**src/rtl/ooop_types.sv**
```systemverilog
// rtl/ooop_types.sv - shared out-of-order core widths and PRF read response type
package ooop_types;

  localparam int XLEN        = 32;
  localparam int PREG_W      = 6;
  localparam int N_PHYS_REGS = 64;
  localparam int ROB_W       = 5;
  localparam int RSP_ID_W    = 2;

  typedef logic [XLEN-1:0] xlen_t;

  typedef struct packed {
    logic                valid;
    logic [RSP_ID_W-1:0] id;
    logic [ROB_W-1:0]    tag;
    xlen_t               rs1_data;
    xlen_t               rs2_data;
  } prf_rd_rsp_t;

endpackage

```
**src/rtl/rr_pick.sv**
```systemverilog
// rtl/rr_pick.sv - combinational round-robin picker starting the scan at ptr
module rr_pick #(
  parameter int N = 3,
  localparam int IW = (N > 1) ? $clog2(N) : 1
) (
  input  logic [N-1:0]  req,
  input  logic [IW-1:0] ptr,
  output logic [N-1:0]  gnt_onehot,
  output logic [IW-1:0] gnt_idx,
  output logic          any
);

  int idx;

  // Walk offsets from farthest to nearest so the nearest hit to ptr wins.
  always_comb begin
    gnt_onehot = '0;
    gnt_idx    = '0;
    any        = |req;
    idx        = 0;
    for (int i = N - 1; i >= 0; i--) begin
      idx = int'(ptr) + i;
      if (idx >= N) idx = idx - N;
      if (req[idx]) begin
        gnt_onehot      = '0;
        gnt_onehot[idx] = 1'b1;
        gnt_idx         = IW'(idx);
      end
    end
  end

endmodule

```
**src/rtl/prf_read_sched.sv**
```systemverilog
// rtl/prf_read_sched.sv - shares the PRF read ports among issue requesters, one per cycle
module prf_read_sched
  import ooop_types::*;
#(
  parameter int N_REQ = 3,
  localparam int IW = (N_REQ > 1) ? $clog2(N_REQ) : 1
) (
  input  logic                    clk,
  input  logic                    rst,
  input  logic                    flush_i,
  input  logic                    recover_i,
  input  logic [N_REQ-1:0]        req_valid_i,
  input  logic [N_REQ*PREG_W-1:0] req_rs1_i,
  input  logic [N_REQ*PREG_W-1:0] req_rs2_i,
  input  logic [N_REQ*ROB_W-1:0]  req_tag_i,
  output logic [N_REQ-1:0]        req_ready_o,
  input  logic [N_PHYS_REGS-1:0]  prf_valid_i,
  output logic [PREG_W-1:0]       prf_raddr1_o,
  output logic [PREG_W-1:0]       prf_raddr2_o,
  input  xlen_t                   prf_rdata1_i,
  input  xlen_t                   prf_rdata2_i,
  output logic                    rsp_valid_o,
  input  logic                    rsp_ready_i,
  output logic [IW-1:0]           rsp_id_o,
  output logic [ROB_W-1:0]        rsp_tag_o,
  output xlen_t                   rsp_rs1_data_o,
  output xlen_t                   rsp_rs2_data_o
);

  logic [IW-1:0]    rr_ptr;
  logic [N_REQ-1:0] eligible;
  logic [N_REQ-1:0] gnt_onehot;
  logic [IW-1:0]    gnt_idx;
  logic             gnt_any;
  logic             slot_free;
  logic             grant_en;
  logic [IW-1:0]    addr_sel;

  // Preg 0 is the hardwired zero register and is always ready.
  function automatic logic preg_ok(input logic [PREG_W-1:0] p, input logic [N_PHYS_REGS-1:0] v);
    return (p == '0) || v[p];
  endfunction

  always_comb begin
    eligible = '0;
    for (int k = 0; k < N_REQ; k++) begin
      eligible[k] = req_valid_i[k]
                    && preg_ok(req_rs1_i[k*PREG_W +: PREG_W], prf_valid_i)
                    && preg_ok(req_rs2_i[k*PREG_W +: PREG_W], prf_valid_i);
    end
  end

  rr_pick #(.N(N_REQ)) u_rr_pick (
    .req        (eligible),
    .ptr        (rr_ptr),
    .gnt_onehot (gnt_onehot),
    .gnt_idx    (gnt_idx),
    .any        (gnt_any)
  );

  assign slot_free    = !rsp_valid_o || rsp_ready_i;
  assign grant_en     = slot_free && !flush_i && !recover_i && gnt_any;
  assign req_ready_o  = grant_en ? gnt_onehot : '0;
  assign addr_sel     = grant_en ? gnt_idx : rr_ptr;
  assign prf_raddr1_o = req_rs1_i[addr_sel*PREG_W +: PREG_W];
  assign prf_raddr2_o = req_rs2_i[addr_sel*PREG_W +: PREG_W];

  always_ff @(posedge clk or posedge rst) begin
    if (rst) begin
      rr_ptr         <= '0;
      rsp_valid_o    <= 1'b0;
      rsp_id_o       <= '0;
      rsp_tag_o      <= '0;
      rsp_rs1_data_o <= '0;
      rsp_rs2_data_o <= '0;
    end else if (flush_i || recover_i) begin
      rsp_valid_o <= 1'b0;
    end else if (grant_en) begin
      rsp_valid_o    <= 1'b1;
      rsp_id_o       <= gnt_idx;
      rsp_tag_o      <= req_tag_i[gnt_idx*ROB_W +: ROB_W];
      rsp_rs1_data_o <= prf_rdata1_i;
      rsp_rs2_data_o <= prf_rdata2_i;
      rr_ptr         <= (int'(gnt_idx) == N_REQ - 1) ? '0 : gnt_idx + 1'b1;
    end else if (rsp_ready_i) begin
      rsp_valid_o <= 1'b0;
    end
  end

endmodule
```
**config.mk**
```make
export PLATFORM = asap7
export DESIGN_NAME = prf_read_sched
export DESIGN_NICKNAME = d
export VERILOG_FILES = /design/src/rtl/ooop_types.sv /design/src/rtl/rr_pick.sv /design/src/rtl/prf_read_sched.sv
export SDC_FILE = /design/constraint.sdc
export NUM_CORES = 1
export LEC_CHECK = 0
export BUFFER_PORTS_ARGS = -buffer_cell BUFx2_ASAP7_75t_R
export CORE_UTILIZATION = 40
export CORNER = TC
export DETAILED_ROUTE_END_ITERATION = 10
export SYNTH_ARGS = -nofsm -noshare
export SYNTH_HDL_FRONTEND = slang
export SYNTH_SLANG_ARGS = --single-unit
```
**constraint.sdc**
```tcl
# times in ps, capacitances in fF
create_clock -name clk -period 1472 [get_ports clk]
set_input_delay 147.2 -clock clk [delete_from_list [all_inputs] [get_ports clk]]
set_output_delay 147.2 -clock clk [all_outputs]
set_load 10 [all_outputs]
```
**asap7_excerpts/config.mk**
```make
# Some lines of asap7/config.mk
# The design's config.mk overrides what is set with ?=.
export DONT_USE_CELLS          = *x1p*_ASAP7* *xp*_ASAP7*
export DONT_USE_CELLS          += SDF* ICG*
export PLACE_DENSITY ?= 0.60
export MIN_ROUTING_LAYER       ?= M2
export MIN_CLK_ROUTING_LAYER   ?= M4
export MAX_ROUTING_LAYER       ?= M7
```
**asap7_excerpts/tech.lef**
```lef
# Some lines of asap7/lef/asap7_tech_1x_201209.lef
LAYER M2
  TYPE ROUTING ;
  DIRECTION HORIZONTAL ;
  WIDTH 0.018 ;
  PITCH 0.045 0.036 ;
END M2
LAYER M3
  TYPE ROUTING ;
  DIRECTION VERTICAL ;
  PITCH 0.036 ;
  WIDTH 0.018 ;
END M3
LAYER M4
  TYPE ROUTING ;
  DIRECTION HORIZONTAL ;
  PITCH 0.048 ;
  WIDTH 0.024 ;
END M4
LAYER M5
  TYPE ROUTING ;
  DIRECTION VERTICAL ;
  PITCH 0.048 ;
  WIDTH 0.024 ;
END M5
LAYER M6
  TYPE ROUTING ;
  DIRECTION HORIZONTAL ;
  PITCH 0.064 ;
  WIDTH 0.032 ;
END M6
LAYER M7
  TYPE ROUTING ;
  DIRECTION VERTICAL ;
  PITCH 0.064 ;
  WIDTH 0.032 ;
  TYPE ROUTING ;
  DIRECTION VERTICAL ;
END M7
# Some lines of asap7/lef/asap7sc7p5t_28_R_1x_220121a.lef
SITE asap7sc7p5t
  CLASS CORE ;
  SIZE 0.054 BY 0.270 ;
END asap7sc7p5t
```
**asap7_excerpts/setRC.tcl**
```tcl
# Some lines of asap7/setRC.tcl
# Resistance in kohm and capacitance in fF, per um of wire. Final timing uses extracted values instead.
set_layer_rc -layer M2 -resistance 4.62311E-02 -capacitance 1.84542E-01
set_layer_rc -layer M3 -resistance 3.63251E-02 -capacitance 1.53955E-01
set_layer_rc -layer M4 -resistance 2.03083E-02 -capacitance 1.89434E-01
set_layer_rc -layer M5 -resistance 1.93005E-02 -capacitance 1.71593E-01
set_layer_rc -layer M6 -resistance 1.18619E-02 -capacitance 1.76146E-01
set_layer_rc -layer M7 -resistance 1.25311E-02 -capacitance 1.47030E-01
set_wire_rc -signal -resistance 3.23151E-02 -capacitance 1.73323E-01
set_wire_rc -clock -resistance 5.13971E-02 -capacitance 1.44549E-01
```
**asap7_excerpts/cells.lib**
```liberty
/* Parts of the Liberty data used for synthesis and timing (excerpt, values as in the source). It
   holds, for a selection of cell families, the type with the most instances after synthesis (run
   1). It also covers part of the worst setup path after layout (run 1). Delay tables are given for
   some arcs of that path, cut to the rows and columns near its slews and loads. Of an arc's
   conditions, only those that set its delay on the path are kept. The other tables are samples, cut
   to their first index points. Units and nominal conditions, the same in each file, are given once.
   Other cells, attributes and tables are omitted. */
/* asap7/lib/NLDM/asap7sc7p5t_AO_RVT_TT_nldm_211120.lib.gz */
library (asap7sc7p5t_AO_RVT_TT_nldm_211120) {
  delay_model : table_lookup;
  capacitive_load_unit (1,ff);
  leakage_power_unit : "1pW";
  time_unit : "1ps";
  voltage_unit : "1V";
  nom_temperature : 25;
  nom_voltage : 0.7;
  operating_conditions (PVT_0P7V_25C) {
    process : 1;
    temperature : 25;
    voltage : 0.7;
  }
  lu_table_template (delay_template_7x7_x1) {
    variable_1 : input_net_transition;
    variable_2 : total_output_net_capacitance;
  }
  cell (AO21x1_ASAP7_75t_R) {
    area : 0.08748;
    leakage_power () {
      value : 121.333;
    }
    pin (Y) {
      direction : output;
      function : "(A1 * A2) + (B)";
      max_capacitance : 46.08;
      timing () {
        related_pin : "A2";
        timing_sense : positive_unate;
        timing_type : combinational;
        cell_fall (delay_template_7x7_x1) {
          index_1 ("40, 80, 160, 320");
          index_2 ("0.72, 1.44");
          values ( \
            "28.2761, 31.4172", \
            "35.1346, 38.3814", \
            "44.605, 48.0888", \
            "57.8188, 61.7924" \
          );
        }
      }
    }
    pin (A1) {
      direction : input;
      capacitance : 0.556025;
      rise_capacitance : 0.556025;
      fall_capacitance : 0.547479;
    }
    pin (A2) {
      direction : input;
      capacitance : 0.57002;
      rise_capacitance : 0.57002;
      fall_capacitance : 0.56961;
    }
    pin (B) {
      direction : input;
      capacitance : 0.570737;
      rise_capacitance : 0.56451;
      fall_capacitance : 0.570737;
    }
  }
  cell (AOI221x1_ASAP7_75t_R) {
    area : 0.20412;
    pin (Y) {
      direction : output;
      function : "(!A1 * !B1 * !C) + (!A1 * !B2 * !C) + (!A2 * !B1 * !C) + (!A2 * !B2 * !C)";
      max_capacitance : 46.08;
      timing () {
        related_pin : "A2";
        timing_sense : negative_unate;
        timing_type : combinational;
        when : "(A1 * B1 * !B2 * !C)";
        cell_rise (delay_template_7x7_x1) {
          index_1 ("10, 20");
          index_2 ("0.72, 1.44");
          values ( \
            "15.8554, 20.0742", \
            "18.1658, 22.3926" \
          );
        }
      }
    }
    pin (A1) {
      direction : input;
      capacitance : 0.882277;
      rise_capacitance : 0.86557;
      fall_capacitance : 0.882277;
    }
    pin (A2) {
      direction : input;
      capacitance : 0.835462;
      rise_capacitance : 0.826787;
      fall_capacitance : 0.835462;
    }
    pin (B1) {
      direction : input;
      capacitance : 0.88196;
      rise_capacitance : 0.869518;
      fall_capacitance : 0.88196;
    }
    pin (B2) {
      direction : input;
      capacitance : 0.841105;
      rise_capacitance : 0.8349;
      fall_capacitance : 0.841105;
    }
    pin (C) {
      direction : input;
      capacitance : 0.869254;
      rise_capacitance : 0.869254;
      fall_capacitance : 0.868518;
    }
  }
}
/* asap7/lib/NLDM/asap7sc7p5t_INVBUF_RVT_TT_nldm_220122.lib.gz */
library (asap7sc7p5t_INVBUF_RVT_TT_nldm_211120) {
  lu_table_template (delay_template_7x7_x1) {
    variable_1 : input_net_transition;
    variable_2 : total_output_net_capacitance;
  }
  cell (BUFx2_ASAP7_75t_R) {
    area : 0.0729;
    pin (Y) {
      direction : output;
      function : "A";
      max_capacitance : 92.16;
      timing () {
        related_pin : "A";
        timing_sense : positive_unate;
        timing_type : combinational;
        cell_fall (delay_template_7x7_x1) {
          index_1 ("10, 20");
          index_2 ("5.76, 11.52, 23.04");
          values ( \
            "28.4881, 38.1668, 57.0363", \
            "32.0155, 41.7962, 60.6564" \
          );
        }
      }
    }
    pin (A) {
      direction : input;
      capacitance : 0.534279;
      rise_capacitance : 0.534279;
      fall_capacitance : 0.53423;
    }
  }
  cell (INVx1_ASAP7_75t_R) {
    area : 0.04374;
    leakage_power () {
      value : 51.1588;
    }
    pin (Y) {
      direction : output;
      function : "!A";
      max_capacitance : 46.08;
      timing () {
        related_pin : "A";
        timing_sense : negative_unate;
        timing_type : combinational;
        cell_fall (delay_template_7x7_x1) {
          index_1 ("80, 160, 320");
          index_2 ("5.76, 11.52, 23.04");
          values ( \
            "47.1425, 68.0362, 105.158", \
            "63.7283, 92.1292, 134.491", \
            "85.3283, 124.678, 182.428" \
          );
        }
      }
    }
    pin (A) {
      direction : input;
      capacitance : 0.619928;
      rise_capacitance : 0.619928;
      fall_capacitance : 0.619647;
    }
  }
}
/* asap7/lib/NLDM/asap7sc7p5t_OA_RVT_TT_nldm_211120.lib.gz */
library (asap7sc7p5t_OA_RVT_TT_nldm_211120) {
  lu_table_template (delay_template_7x7_x1) {
    variable_1 : input_net_transition;
    variable_2 : total_output_net_capacitance;
  }
  power_lut_template (power_template_7x7_x1) {
    variable_1 : input_transition_time;
    variable_2 : total_output_net_capacitance;
  }
  cell (OA211x2_ASAP7_75t_R) {
    area : 0.11664;
    leakage_power () {
      value : 158.446;
    }
    pin (Y) {
      direction : output;
      function : "(A1 * B * C) + (A2 * B * C)";
      max_capacitance : 92.16;
      internal_power () {
        related_pin : "C";
        when : "(!A1 * A2 * B)";
        rise_power (power_template_7x7_x1) {
          index_1 ("5, 10");
          index_2 ("1.44, 2.88");
          values ( \
            "0.182451, 0.188444", \
            "0.18054, 0.186668" \
          );
        }
      }
    }
    pin (A1) {
      direction : input;
      capacitance : 0.488092;
      rise_capacitance : 0.483123;
      fall_capacitance : 0.488092;
    }
    pin (A2) {
      direction : input;
      capacitance : 0.516908;
      rise_capacitance : 0.516651;
      fall_capacitance : 0.516908;
    }
    pin (B) {
      direction : input;
      capacitance : 0.393812;
      rise_capacitance : 0.393812;
      fall_capacitance : 0.387549;
    }
    pin (C) {
      direction : input;
      capacitance : 0.404454;
      rise_capacitance : 0.404454;
      fall_capacitance : 0.395856;
    }
  }
  cell (OA221x2_ASAP7_75t_R) {
    area : 0.23328;
    pin (Y) {
      direction : output;
      function : "(A1 * B1 * C) + (A1 * B2 * C) + (A2 * B1 * C) + (A2 * B2 * C)";
      max_capacitance : 92.16;
      timing () {
        related_pin : "A2";
        timing_sense : positive_unate;
        timing_type : combinational;
        when : "(!A1 * B1 * B2 * C)";
        cell_fall (delay_template_7x7_x1) {
          index_1 ("80, 160");
          index_2 ("11.52, 23.04");
          values ( \
            "80.4089, 99.8421", \
            "99.6202, 119.292" \
          );
        }
      }
    }
    pin (A1) {
      direction : input;
      capacitance : 0.866054;
      rise_capacitance : 0.866054;
      fall_capacitance : 0.85751;
    }
    pin (A2) {
      direction : input;
      capacitance : 0.928107;
      rise_capacitance : 0.928107;
      fall_capacitance : 0.912086;
    }
    pin (B1) {
      direction : input;
      capacitance : 0.847594;
      rise_capacitance : 0.847594;
      fall_capacitance : 0.840203;
    }
    pin (B2) {
      direction : input;
      capacitance : 0.912555;
      rise_capacitance : 0.912555;
      fall_capacitance : 0.898038;
    }
    pin (C) {
      direction : input;
      capacitance : 0.898124;
      rise_capacitance : 0.897594;
      fall_capacitance : 0.898124;
    }
  }
  cell (OA33x2_ASAP7_75t_R) {
    area : 0.1458;
    pin (Y) {
      direction : output;
      function : "(A1 * B1) + (A1 * B2) + (A1 * B3) + (A2 * B1) + (A2 * B2) + (A2 * B3) + (A3 * B1) + (A3 * B2) + (A3 * B3)";
      max_capacitance : 92.16;
      timing () {
        related_pin : "A3";
        timing_sense : positive_unate;
        timing_type : combinational;
        when : "(!A1 * !A2 * B1 * B2 * !B3)";
        cell_fall (delay_template_7x7_x1) {
          index_1 ("40, 80");
          index_2 ("1.44, 2.88");
          values ( \
            "49.46, 53.9348", \
            "61.0482, 65.6374" \
          );
        }
      }
    }
    pin (A1) {
      direction : input;
      capacitance : 0.515753;
      rise_capacitance : 0.514662;
      fall_capacitance : 0.515753;
    }
    pin (A2) {
      direction : input;
      capacitance : 0.48583;
      rise_capacitance : 0.485662;
      fall_capacitance : 0.48583;
    }
    pin (A3) {
      direction : input;
      capacitance : 0.550441;
      rise_capacitance : 0.550441;
      fall_capacitance : 0.542325;
    }
    pin (B1) {
      direction : input;
      capacitance : 0.548862;
      rise_capacitance : 0.542204;
      fall_capacitance : 0.548862;
    }
    pin (B2) {
      direction : input;
      capacitance : 0.529477;
      rise_capacitance : 0.523127;
      fall_capacitance : 0.529477;
    }
    pin (B3) {
      direction : input;
      capacitance : 0.585068;
      rise_capacitance : 0.585068;
      fall_capacitance : 0.585057;
    }
  }
}
/* asap7/lib/NLDM/asap7sc7p5t_SIMPLE_RVT_TT_nldm_211120.lib.gz */
library (asap7sc7p5t_SIMPLE_RVT_TT_nldm_211120) {
  cell (AND2x2_ASAP7_75t_R) {
    area : 0.08748;
    leakage_power () {
      value : 149.786;
    }
    pin (Y) {
      direction : output;
      function : "(A * B)";
      max_capacitance : 92.16;
    }
    pin (A) {
      direction : input;
      capacitance : 0.483326;
      rise_capacitance : 0.483326;
      fall_capacitance : 0.470103;
    }
    pin (B) {
      direction : input;
      capacitance : 0.526322;
      rise_capacitance : 0.526025;
      fall_capacitance : 0.526322;
    }
  }
  cell (NAND2x1_ASAP7_75t_R) {
    area : 0.08748;
    leakage_power () {
      value : 91.2355;
    }
    pin (Y) {
      direction : output;
      function : "(!A) + (!B)";
      max_capacitance : 46.08;
    }
    pin (A) {
      direction : input;
      capacitance : 0.990183;
      rise_capacitance : 0.990183;
      fall_capacitance : 0.953971;
    }
    pin (B) {
      direction : input;
      capacitance : 0.990331;
      rise_capacitance : 0.988843;
      fall_capacitance : 0.990331;
    }
  }
}
```
; ---- After elaboration in Yosys (flattened, before gate mapping)
; Index checks and enable logic that the tools add are counted.
[word_totals]
inputBits = 187
output_inout_bits = 87
register_bits = 74
wordCells = 108
[op_classes]
order_cmp = 15
n_addsub = 6
n_eq_ne = 1
n_shift = 3
multipliers = 2
reduce_logical = 32
muxes = 42
bitwise = 1
[ops]
columns = cell, count
row1 = $ge 32x1->1 const B, 3
row2 = $lt 32x4->1 const B, 3
row3 = $mux 32, 3
row4 = $ge 32x3->1 const B, 2
row5 = $sub 32x3->32 const B, 2
row6 = $lt 6x7->1 const B, 6
row7 = $bmux 1 s6, 6
row8 = $logic_not 6->1, 6
row9 = $shiftx 18x6->6, 2
row10 = $mux 1, 18
row11 = $shiftx 15x6->5, 1
row12 = $logic_and 1x1->1, 12
row13 = $mux 3, 4
row14 = $mux 2, 5
row15 = $logic_or 1x1->1, 8
row16 = $bmux 1 s2, 3
row17 = $demux 1 s2, 3
row18 = $mul 2x3->5 const B, 1
row19 = $mul 2x2->4 const B, 1
row20 = $add 2x1->3 const B, 1
row21 = $add 2x2->3 const B, 1
row22 = $logic_not 1->1, 3
row23 = $reduce_bool 3->1, 1
row24 = $reduce_or 3->1, 1
row25 = other kinds (6), 6

; ---- Longest topological paths before layout
; Gate-level depths: netlist (run 1).
[logic_depth]
ltp_word = 14
mapped_depth = 15
mapped_depth_nobuf = 10

; ---- Modules after synthesis
; Synthesis (run 1) repeated with hierarchy kept, for this count alone.
[hier_totals]
hier_cells = 1144
hier_area_um2 = 123.959
[modules_own_cells]
columns = mod, seq_area_each_um2, cells_each, area_each_um2, instances
row1 = prf_read_sched, 28.052, 1129, 122.472, 1
row2 = rr_pick, 0.000, 15, 1.487, 1

; ---- Least setup slack after synthesis (run 1)
; OpenSTA, ideal clock, no wires.
[synth_timing]
path_type = input port to output port
from = in req_rs2_i[8]
to = out prf_raddr2_o[5]
t_arrival_ps = 588.8
slack_ps = 736.0
stages = 13
n_path_buf = 3
required_time_ps = 1324.8
path_cell_list = BUFx2 -> INVx2 -> AND2x2 -> AO222x2 -> OA211x2 -> AOI221x1 -> AO21x1 -> AOI221x1 -> OA211x2 -> BUFx6f -> NOR2x1 -> BUFx3 -> AO22x1
[synth_between]
elab_chain_cells = 13
elab_cells_between_ends = 22
classes_between = mul: 1 / shift: 1 / mux: 15 / reduce/logical: 5
[synth_lines]
columns = element, line
row1 = start: declaration, prf_read_sched.sv:14  ; input logic [N_REQ*PREG_W-1:0] req_rs2_i,
row2 = $bmux 1 s6, prf_read_sched.sv:41  ; return (p == '0) || v[p];
row3 = $mux 1 (implied by the code), prf_read_sched.sv:41
row4 = $logic_or 1x1->1 *, prf_read_sched.sv:41
row5 = $logic_and 1x1->1 *, prf_read_sched.sv:49  ; && preg_ok(req_rs2_i[k*PREG_W +: PREG_W], prf_valid_i);
row6 = $bmux 1 s2, rr_pick.sv:24  ; if (req[idx]) begin
row7 = $mux 1 (implied by the code) (2 in series), rr_pick.sv:24
row8 = $mux 2 (3 in series), rr_pick.sv:24
row9 = $mux 2 *, prf_read_sched.sv:64  ; assign addr_sel = grant_en ? gnt_idx : rr_ptr;
row10 = $mul 2x2->4 *, prf_read_sched.sv:66  ; assign prf_raddr2_o = req_rs2_i[addr_sel*PREG_W +: PREG_W];
row11 = $shiftx 18x6->6 *, prf_read_sched.sv:66
row12 = end: declaration, prf_read_sched.sv:19  ; output logic [PREG_W-1:0] prf_raddr2_o,
; Every way passes the cells marked *; elsewhere a longest branch is shown, timed or not. The select of a mux whose other input is x is not followed.

; ---- Worst setup path after layout (run 1)
[layout_timing]
from = in req_rs1_i[0]
to = out prf_raddr2_o[4]
[layout_between]
elab_chain_cells = 14
elab_cells_between_ends = 23
classes_between = mul: 1 / shift: 1 / mux: 15 / reduce/logical: 6
[layout_lines]
columns = element, line
row1 = start: declaration, prf_read_sched.sv:13  ; input logic [N_REQ*PREG_W-1:0] req_rs1_i,
row2 = $bmux 1 s6, prf_read_sched.sv:41
row3 = $mux 1 (implied by the code), prf_read_sched.sv:41
row4 = $logic_or 1x1->1 *, prf_read_sched.sv:41
row5 = $logic_and 1x1->1 *, prf_read_sched.sv:48  ; && preg_ok(req_rs1_i[k*PREG_W +: PREG_W], prf_valid_i)
row6 = $logic_and 1x1->1 *, prf_read_sched.sv:49
row7 = $bmux 1 s2, rr_pick.sv:24
row8 = $mux 1 (implied by the code) (2 in series), rr_pick.sv:24
row9 = $mux 2 (3 in series), rr_pick.sv:24
row10 = $mux 2 *, prf_read_sched.sv:64
row11 = $mul 2x2->4 *, prf_read_sched.sv:66
row12 = $shiftx 18x6->6 *, prf_read_sched.sv:66
; Marks and branches as above.

; ---- Cells and area after synthesis (run 1), for the excerpt's cell types
[synth_cell_usage]
columns = cell, count, total_area_um2
row1 = INVx1, 142, 6.211
row2 = NAND2x1, 120, 10.498
row3 = OA211x2, 117, 13.647
row4 = AND2x2, 109, 9.535
row5 = AO21x1, 95, 8.311
row6 = BUFx2, 84, 6.124
row7 = AOI221x1, 27, 5.511
row8 = OA33x2, 3, 0.437
row9 = OA221x2, 1, 0.233
row10 = types not in the excerpt (31), 470, 71.967
row11 = total, 1168, 132.474

; ---- Worst setup path after layout (run 1), arc by arc
; Loads are pin plus wire capacitance. Wire resistance can move a delay away from a plain table lookup.
[layout_path_start]
path_type = input port to output port
port_arrival_ps = 147.2
[layout_path_arcs]
columns = cell, pins, edges, wire_delay_in_ps, input_transition_ps, fanout, load_cap_fF, arc_delay_ps
row1 = BUFx2, A -> Y, rise -> rise, 0.0, 0.1, 51, 39.91, 85.0
row2 = INVx1, A -> Y, rise -> fall, 15.7, 200.0, 16, 10.93, 96.4
row3 = AO21x1, A2 -> Y, fall -> fall, 1.1, 122.3, 1, 0.98, 41.3
row4 = AOI221x1, A2 -> Y, fall -> rise, 0.1, 14.3, 1, 0.55, 15.9
row5 = AO32x1, B2 -> Y, rise -> rise, 0.0, 25.2, 1, 1.74, 32.4
row6 = AOI211x1, A1 -> Y, rise -> fall, 0.3, 22.7, 3, 2.74, 30.3
row7 = OA33x2, A3 -> Y, fall -> fall, 0.2, 45.9, 2, 1.93, 52.6
row8 = AO32x1, B1 -> Y, fall -> fall, 0.3, 19.1, 15, 17.16, 86.3
row9 = OA21x2, A2 -> Y, fall -> fall, 5.2, 130.7, 1, 0.65, 48.5
row10 = BUFx3, A -> Y, fall -> fall, 0.0, 12.9, 70, 55.79, 71.9
row11 = OA221x2, A2 -> Y, fall -> fall, 11.4, 149.0, 12, 12.03, 97.1
row12 = AO22x2, B1 -> Y, fall -> fall, 0.8, 53.1, 1, 0.80, 38.9
row13 = BUFx2, A -> Y, fall -> fall, 0.1, 10.9, 1, 10.20, 35.6
[layout_capture]
t_arrival_ps = 915.6
required_time_ps = 1324.8
slack_ps = 409.2

==> metrics.md, run 1 <==
| Metric | Value |
|---|---|
| Outcome | `completed` |
| Hold-fix buffers at CTS | `0` |
| Util after Layout | `0.466` |
| Count of state elements after synthesis | `73` |
| Capture instance of the worst register-to-register path | `rsp_tag_o[4]` |
| Critical path peak fanout | `70` |
| Total gr overflow | `0` |
| Core region area | `328 um2` |
| Die Area | `408 um2` |
| Post-detailed-placement half-perimeter wirelength | `3.52 mm` |
| Path class of the lowest-slack min-delay path | `flop to flop` |
| Wire length of the first global-routing pass | `6.42 mm` |
| Number of cells produced by synthesis | `1168` |
| Clock power frac | `0.089` |
| Total length of routed wires | `4.51 mm` |
| Power density normalized to cell area | `2890 nW/um2` |
| Fraction of final layout cells with drive strength greater than 1 | `0.509` |
| Starting utilization of the core area | `0.404` |
| Critical path depth in cells | `13` |
| Final Slew Violations | `0` |
| Cell breakdown of the critical path | `BUFx2 > INVx1 > AO21x1 > AOI221x1 > AO32x1 > AOI211x1 > OA33x2 > AO32x1 > OA21x2 > BUFx3 > OA221x2 > AO22x2 > BUFx2` |
| Sum of M4 wire segment lengths after detailed routing | `593 um` |
| Final count of negative-setup-slack endpoints | `0` |
| Buffers inserted during post-CTS setup optimization | `0` |
| Hold path depth | `2` |
| Number of DRC violations after detailed routing | `0` |
| Remaining max-slew budget at the tightest pin | `0.194` |
| Largest net degree at the start of global routing | `74` |
| Clock tree from TritonCTS | `done` |
| Min Tclk post-route | `1063 ps` |
| Routability congestion estimate | `0.623` |
| Site row count | `67` |
| Predominant post-synthesis flop cell | `DFFASRHQNx1` |
| Antenna-violating nets left | `0` |
| Syn-to-layout area delta | `15.5%` |
| Post-layout nets | `1609` |
| Mean routed wirelength per cell | `2.89 um` |
| Post-route clock skew | `3.24 ps` |
| Share of total power in combinational logic | `0.669` |
| Reported max-cap violation count | `0` |
| DR pass1 iterations | `4` |
| Mapped Area | `132 um2` |
| Capturing element of the worst setup path | `prf_raddr2_o[4]` |
| Element type at the critical path end | `primary output` |
| Arrival time of data at the critical path endpoint | `916 ps` |
| Number of distinct library cells after synthesis | `40` |
| Most common cell after layout, fill and taps aside | `BUFx2` |
| Kind of cell adding the most delay to the critical path | `compound AO/OA/AOI/OAI gates` |
| Length of routed M3 wiring | `2.06 mm` |
| Sequential cell area fraction in the yosys report | `0.209` |
| Sum Neg Setup Slack | `0 ps` |
| Critical setup path kind | `input port to primary output` |
| Starting DRC count in detailed routing | `310` |
| Avg Inst Size Synth | `0.113 um2` |
| Buffer and inverter count on the worst path | `4` |
| Die X | `20.2 um` |
| Inserted Clock Buffers | `9` |
| CTS sink cnt | `73` |
| Worst slack on hold paths | `70.3 ps` |
| Final period util | `0.722` |
| Slack of the worst reg-to-reg path | `1002 ps` |
| Number of buffers on the longest clock path | `2` |
| Hold Fails Final Rpt | `0` |
| Unrepaired setup endpoints after global routing | `false` |
| H-tree level count | `3` |
| Least-Margin Pin Slew | `258 ps` |
| Die height | `20.2 um` |
| Global-route usage over all layers | `0.128` |
| Skew-Pair Late Insertion Delay | `63 ps` |
| Maximum cell stage delay along the critical path | `97 ps` |
| Switching share of power | `0.512` |
| Async set-reset flop share out of synthesis | `1.00` |
| Synth Warn # | `1` |
| Startpoint of the lowest-slack register-to-register path | `rsp_id_o[0]` |
| Total routed wire length on the M2 layer | `1.61 mm` |
| Antenna cells | `0` |
| Slowest stage cell, crit path | `OA221x2` |
| Clock transition at path regs | `23 ps` |
| Launching element type of the critical path | `input port` |
| Maximum clock rate | `0.941 GHz` |
| Required time worst endpoint | `1325 ps` |
| Number of resized instances in the post-cts repair step | `0` |
| Sequential share of power | `0.242` |
| Leakage | `112 nW` |
| Buffers added on ports | `273` |
| Average via count per standard cell | `8.10` |
| Ports | `274` |
| Most frequent cells in the layout | `275 x BUFx2, 141 x INVx1, 120 x NAND2x1` |
| Via count | `12600` |
| Via count of the first global-routing pass | `10900` |
| Worst IR drop on VDD | `786 uV` |
| Psw | `0.227 mW` |
| Int Power | `0.216 mW` |
| Reg2reg path depth | `5` |
| Worst setup path start | `req_rs1_i[0]` |
| Root buffer selected by CTS | `BUFx4` |
final cells by class:
type | instances | area [um2]
multi-input cells | 841 | 89.8
flip-flops and latches | 73 | 27.7
inverters | 148 | 6.58
repair buffers | 276 | 20.2
tie cells | 73 | 3.19
clock buffers | 13 | 1.47
well taps | 134 | 3.91
fillers | 1863 | 175
clock inverters | 3 | 0.262
worst register-to-register path: stages (launching register included):
cell and delay [ps]:
DFFASRHQNx1 139, INVx1 122, AO221x1 57, NAND3x1 80, OAI22x1 35, AOI21x1 19
metal layers:
metal,up-vias,global-route usage,part of all wire
M7,-,0,0
M6,2,0,0
M5,2,0.0413,0.052
M4,169,0.0385,0.13
M3,1061,0.250,0.46
M2,6838,0.297,0.36
M1,4569,-,-
per-stage QoR:
step	cell area, um2	worst slack [ps]	std cells	total power, mW
floorplan	136	736	1240	0.346
global placement	151	441	1545	0.404
detailed placement	151	432	1545	0.404
CTS	153	432	1561	0.443
global route	153	393	1561	0.455
finish	153	409	1561	0.443
Yosys cell counts (4+ instances only):
cell         count  share of area
BUFx6f           7         0.0077
AOI221x1        27          0.042
BUFx2           84          0.046
OR2x2           68          0.045
AO221x1         25          0.028
OA21x2          83          0.064
AO22x2          10          0.011
AOI211x1         7         0.0092
BUFx3           13         0.0086
NOR2x1          13         0.0086
AOI22x1          8         0.0088
AND3x1          23          0.015
AOI21x1         10         0.0088
AO33x2          13          0.014
OA211x2        117           0.10
OR3x1           45          0.030
OR4x1            5         0.0039
AO32x1           4         0.0035
AND4x1           4         0.0031
INVx2            6         0.0026
OAI22x1          5         0.0055
OAI21x1         12          0.011
OA31x2          15          0.025
DFFASRHQNx1     73           0.21
INVx1          142          0.047
OA22x2           5         0.0055
NAND2x1        120          0.079
AO21x1          95          0.063
AND2x2         109          0.072
kinds of logic after synthesis:
family          share of synthesized area
flops                               0.209
other cells                      0.000330
buf+inv                             0.113
xor+xnor                          0.00121
compound gates                      0.412
simple gates                        0.265
state kept, by name, summed over array words and instances (netlist names):
signal	count
rr_ptr	1
rsp_rs2_data_o	32
rsp_tag_o	5
rsp_valid_o	1
rsp_id_o	2
rsp_rs1_data_o	32
worst min-delay path by stage:
stage                      from           to  slack [ps]
floorplan           rsp_valid_o  rsp_valid_o         107
global placement    rsp_id_o[1]  rsp_id_o[1]          70
detailed placement  rsp_id_o[1]  rsp_id_o[1]          70
CTS                 rsp_id_o[1]  rsp_id_o[1]          70
global route        rsp_id_o[1]  rsp_id_o[1]          71
finish              rsp_id_o[1]  rsp_id_o[1]          70
power by group through the flow:
stage / clock network, mW / registers [mW] / logic (mW)
after floorplan: 0 / 0.107 / 0.239
after global placement: 0 / 0.109 / 0.295
after detailed placement: 0 / 0.109 / 0.295
after CTS: 0.0403 / 0.107 / 0.296
after global routing: 0.0421 / 0.108 / 0.305
final: 0.0395 / 0.107 / 0.296
Power figures use the tool's default switching activity.
==> inputs of run 2 (changes only) <==
==> constraint.sdc (replaced) <==
# times in ps, capacitances in fF
create_clock -name clk -period 1100 [get_ports clk]
set_input_delay 110 -clock clk [delete_from_list [all_inputs] [get_ports clk]]
set_output_delay 110 -clock clk [all_outputs]
set_load 10 [all_outputs]
==> metrics.md, run 2 (synthesis gave the netlist of run 1 again) <==
| Metric | Value |
|---|---|
| Util after Layout | `0.467 (+0.000755)` |
| Final count of negative-setup-slack endpoints | `0 (unchanged)` |
| Starting utilization of the core area | `0.404 (unchanged)` |
| Remaining max-slew budget at the tightest pin | `0.230 (+0.0356)` |
| Reported max-cap violation count | `0 (unchanged)` |
| Largest registers ranked by flip-flop count | `rsp_rs1_data_o x32, rsp_rs2_data_o x32, rsp_tag_o x5` |
| Antenna cells | `0 (unchanged)` |
| Outcome | `completed` |
| Site row count | `67 (unchanged)` |
| Path class of the lowest-slack min-delay path | `input port to flop` |
| Post-detailed-placement half-perimeter wirelength | `3.53 mm (about the same)` |
| Post-route clock skew | `3.19 ps (-0.0515 ps)` |
| Total routed wire length on the M2 layer | `1.65 mm (+2.3%)` |
| Die X | `20.2 um (unchanged)` |
| Mean routed wirelength per cell | `2.98 um (+3.1%)` |
| Root buffer selected by CTS | `BUFx4` |
| Maximum clock rate | `1.15 GHz` |
| Least-Margin Pin Slew | `246 ps (-11.4 ps)` |
| Min Tclk post-route | `867 ps` |
| Capture instance of the worst register-to-register path | `rsp_tag_o[0]` |
| Worst IR drop on VDD | `1140 uV (+46%)` |
| GR Layer Usage M2 | `0.311 (+0.0144)` |
| Routing layer with the top usage in global route | `M2` |
| Number of buffers on the longest clock path | `2 (unchanged)` |
| Most common cell after layout, fill and taps aside | `BUFx2` |
| Final Slew Violations | `0 (unchanged)` |
| Core region area | `328 um2 (unchanged)` |
| Final period util | `0.788` |
| Hold Fails Final Rpt | `0 (unchanged)` |
| Fraction of final layout cells with drive strength greater than 1 | `0.510 (about the same)` |
| Total length of routed wires | `4.65 mm (+3.2%)` |
| Total Power | `0.597 mW (+35%)` |
| Global-route usage over all layers | `0.133 (+0.00424)` |
| Total gr overflow | `0 (unchanged)` |
| Launching element type of the critical path | `input port` |
| Die Area | `408 um2 (unchanged)` |
| Slack of the worst reg-to-reg path | `623 ps (-379 ps)` |
| Inserted Clock Buffers | `9 (unchanged)` |
| GRT M4 Usage | `0.0512 (+0.0127)` |
| Ports | `274 (unchanged)` |
| Via count | `12700 (+0.71%)` |
| Worst path setup slack after routing | `233 ps (-176 ps)` |
| H-tree level count | `3 (unchanged)` |
| Buffers added on ports | `273 (unchanged)` |
| Clock tree from TritonCTS | `done` |
| Leakage | `113 nW (+0.31%)` |
| Worst setup path start | `req_rs1_i[0]` |
| Critical setup path kind | `input port to primary output` |
| Most frequent cells in the layout | `273 x BUFx2, 141 x INVx1, 120 x NAND2x1` |
| Arrival time of data at the critical path endpoint | `757 ps (-159 ps)` |
| CTS sink cnt | `73 (unchanged)` |
| Critical path peak fanout | `51 (-27%)` |
| Number of standard cells in the final layout excluding fillers | `1562 (+0.064%)` |
| Worst slack after detailed placement | `256 ps (-176 ps)` |
| Placed Instances | `1546 (+0.065%)` |
| Antenna-violating nets left | `0 (unchanged)` |
| Skew-Pair Late Insertion Delay | `63 ps (about the same)` |
| Clock transition at path regs | `23 ps (about the same)` |
| Routability congestion estimate | `0.622 (-0.22%)` |
| Sum of M4 wire segment lengths after detailed routing | `715 um (+21%)` |
| Number of DRC violations after detailed routing | `0 (unchanged)` |
| Required time worst endpoint | `990 ps (-335 ps)` |
| Number of resized instances in the post-cts repair step | `0 (unchanged)` |
| Average via count per standard cell | `8.15 (+0.65%)` |
| Via count of the first global-routing pass | `10700 (-1.4%)` |
| Length of routed M3 wiring | `2.12 mm (+2.8%)` |
| Largest net degree at the start of global routing | `74 (unchanged)` |
| Global-route track usage on M3 | `0.256 (+0.00633)` |
| DR pass1 iterations | `5 (+1)` |
| Die height | `20.2 um (unchanged)` |
| Placed inst area | `151 um2 (about the same)` |
| Power density normalized to cell area | `3890 nW/um2 (+34%)` |
| Startpoint of the lowest-slack register-to-register path | `rsp_id_o[0]` |
| Post-route cell area | `153 um2 (+0.16%)` |
| Starting DRC count in detailed routing | `349 (+13%)` |
| Unrepaired setup endpoints after global routing | `false` |
| Syn-to-layout area delta | `15.7%` |
| Post-layout nets | `1610 (+0.062%)` |
| Buffers inserted during post-CTS setup optimization | `0 (unchanged)` |
| Capturing element of the worst setup path | `prf_raddr2_o[4]` |
| Reg2reg path depth | `5 (unchanged)` |
| Wire length of the first global-routing pass | `6.61 mm (+3.0%)` |
| Element type at the critical path end | `primary output` |
| Hold-fix buffers at CTS | `0 (unchanged)` |
| Sum Neg Setup Slack | `0 ps (unchanged)` |
| Worst slack on hold paths | `67.5 ps (-2.79 ps)` |
==> run 2: cell type report <==
| class | count | area, um2 |
|---|---|---|
| multi-input cells | 841 | 89.8 |
| repair buffers | 277 | 20.3 |
| clock inverters | 3 | 0.248 |
| tie cells | 73 | 3.19 |
| inverters | 148 | 6.58 |
| fillers | 1896 | 175 |
| well taps | 134 | 3.91 |
| clock buffers | 13 | 1.65 |
| flip-flops and latches | 73 | 27.7 |
==> run 2: power by group <==
| part | total (mW) | switching, mW | internal (mW) |
|---|---|---|---|
| combinational | 0.397 | 0.264 | 0.133 |
| clock | 0.0564 | 0.0276 | 0.0288 |
| sequential | 0.143 | 0.0124 | 0.131 |
| total | 0.597 | 0.304 | 0.293 |
==> run 2: how the worst min path moves through the flow <==
stage / depth (start not counted) / to / startpoint
2_1_floorplan: 3 / rsp_valid_o / rsp_valid_o
3_3_place_gp: 3 / rsp_tag_o[3] / rsp_tag_o[3]
3_5_place_dp: 2 / rsp_rs2_data_o[8] / rsp_rs2_data_o[8]
4_1_cts: 3 / rsp_tag_o[4] / req_tag_i[4]
5_1_grt: 3 / rsp_tag_o[4] / req_tag_i[4]
6_report: 3 / rsp_tag_o[4] / req_tag_i[4]
==> run 2: worst max-delay path: stages <==
cell and delay (ps):
BUFx2 86, INVx1 98, AO21x1 42, AOI221x1 15
AO32x1 32, AOI211x1 29, OA33x2 52, AO32x1 89
OA21x2 51, OA221x2 59, AO22x2 38, BUFx2 35
==> run 2: routing by layer <==
metal	vias up	part of all wire
M1	4571	-
M2	6919	0.36
M3	1090	0.46
M4	151	0.15
M5	0	0.034
M6	0	0
M7	-	0
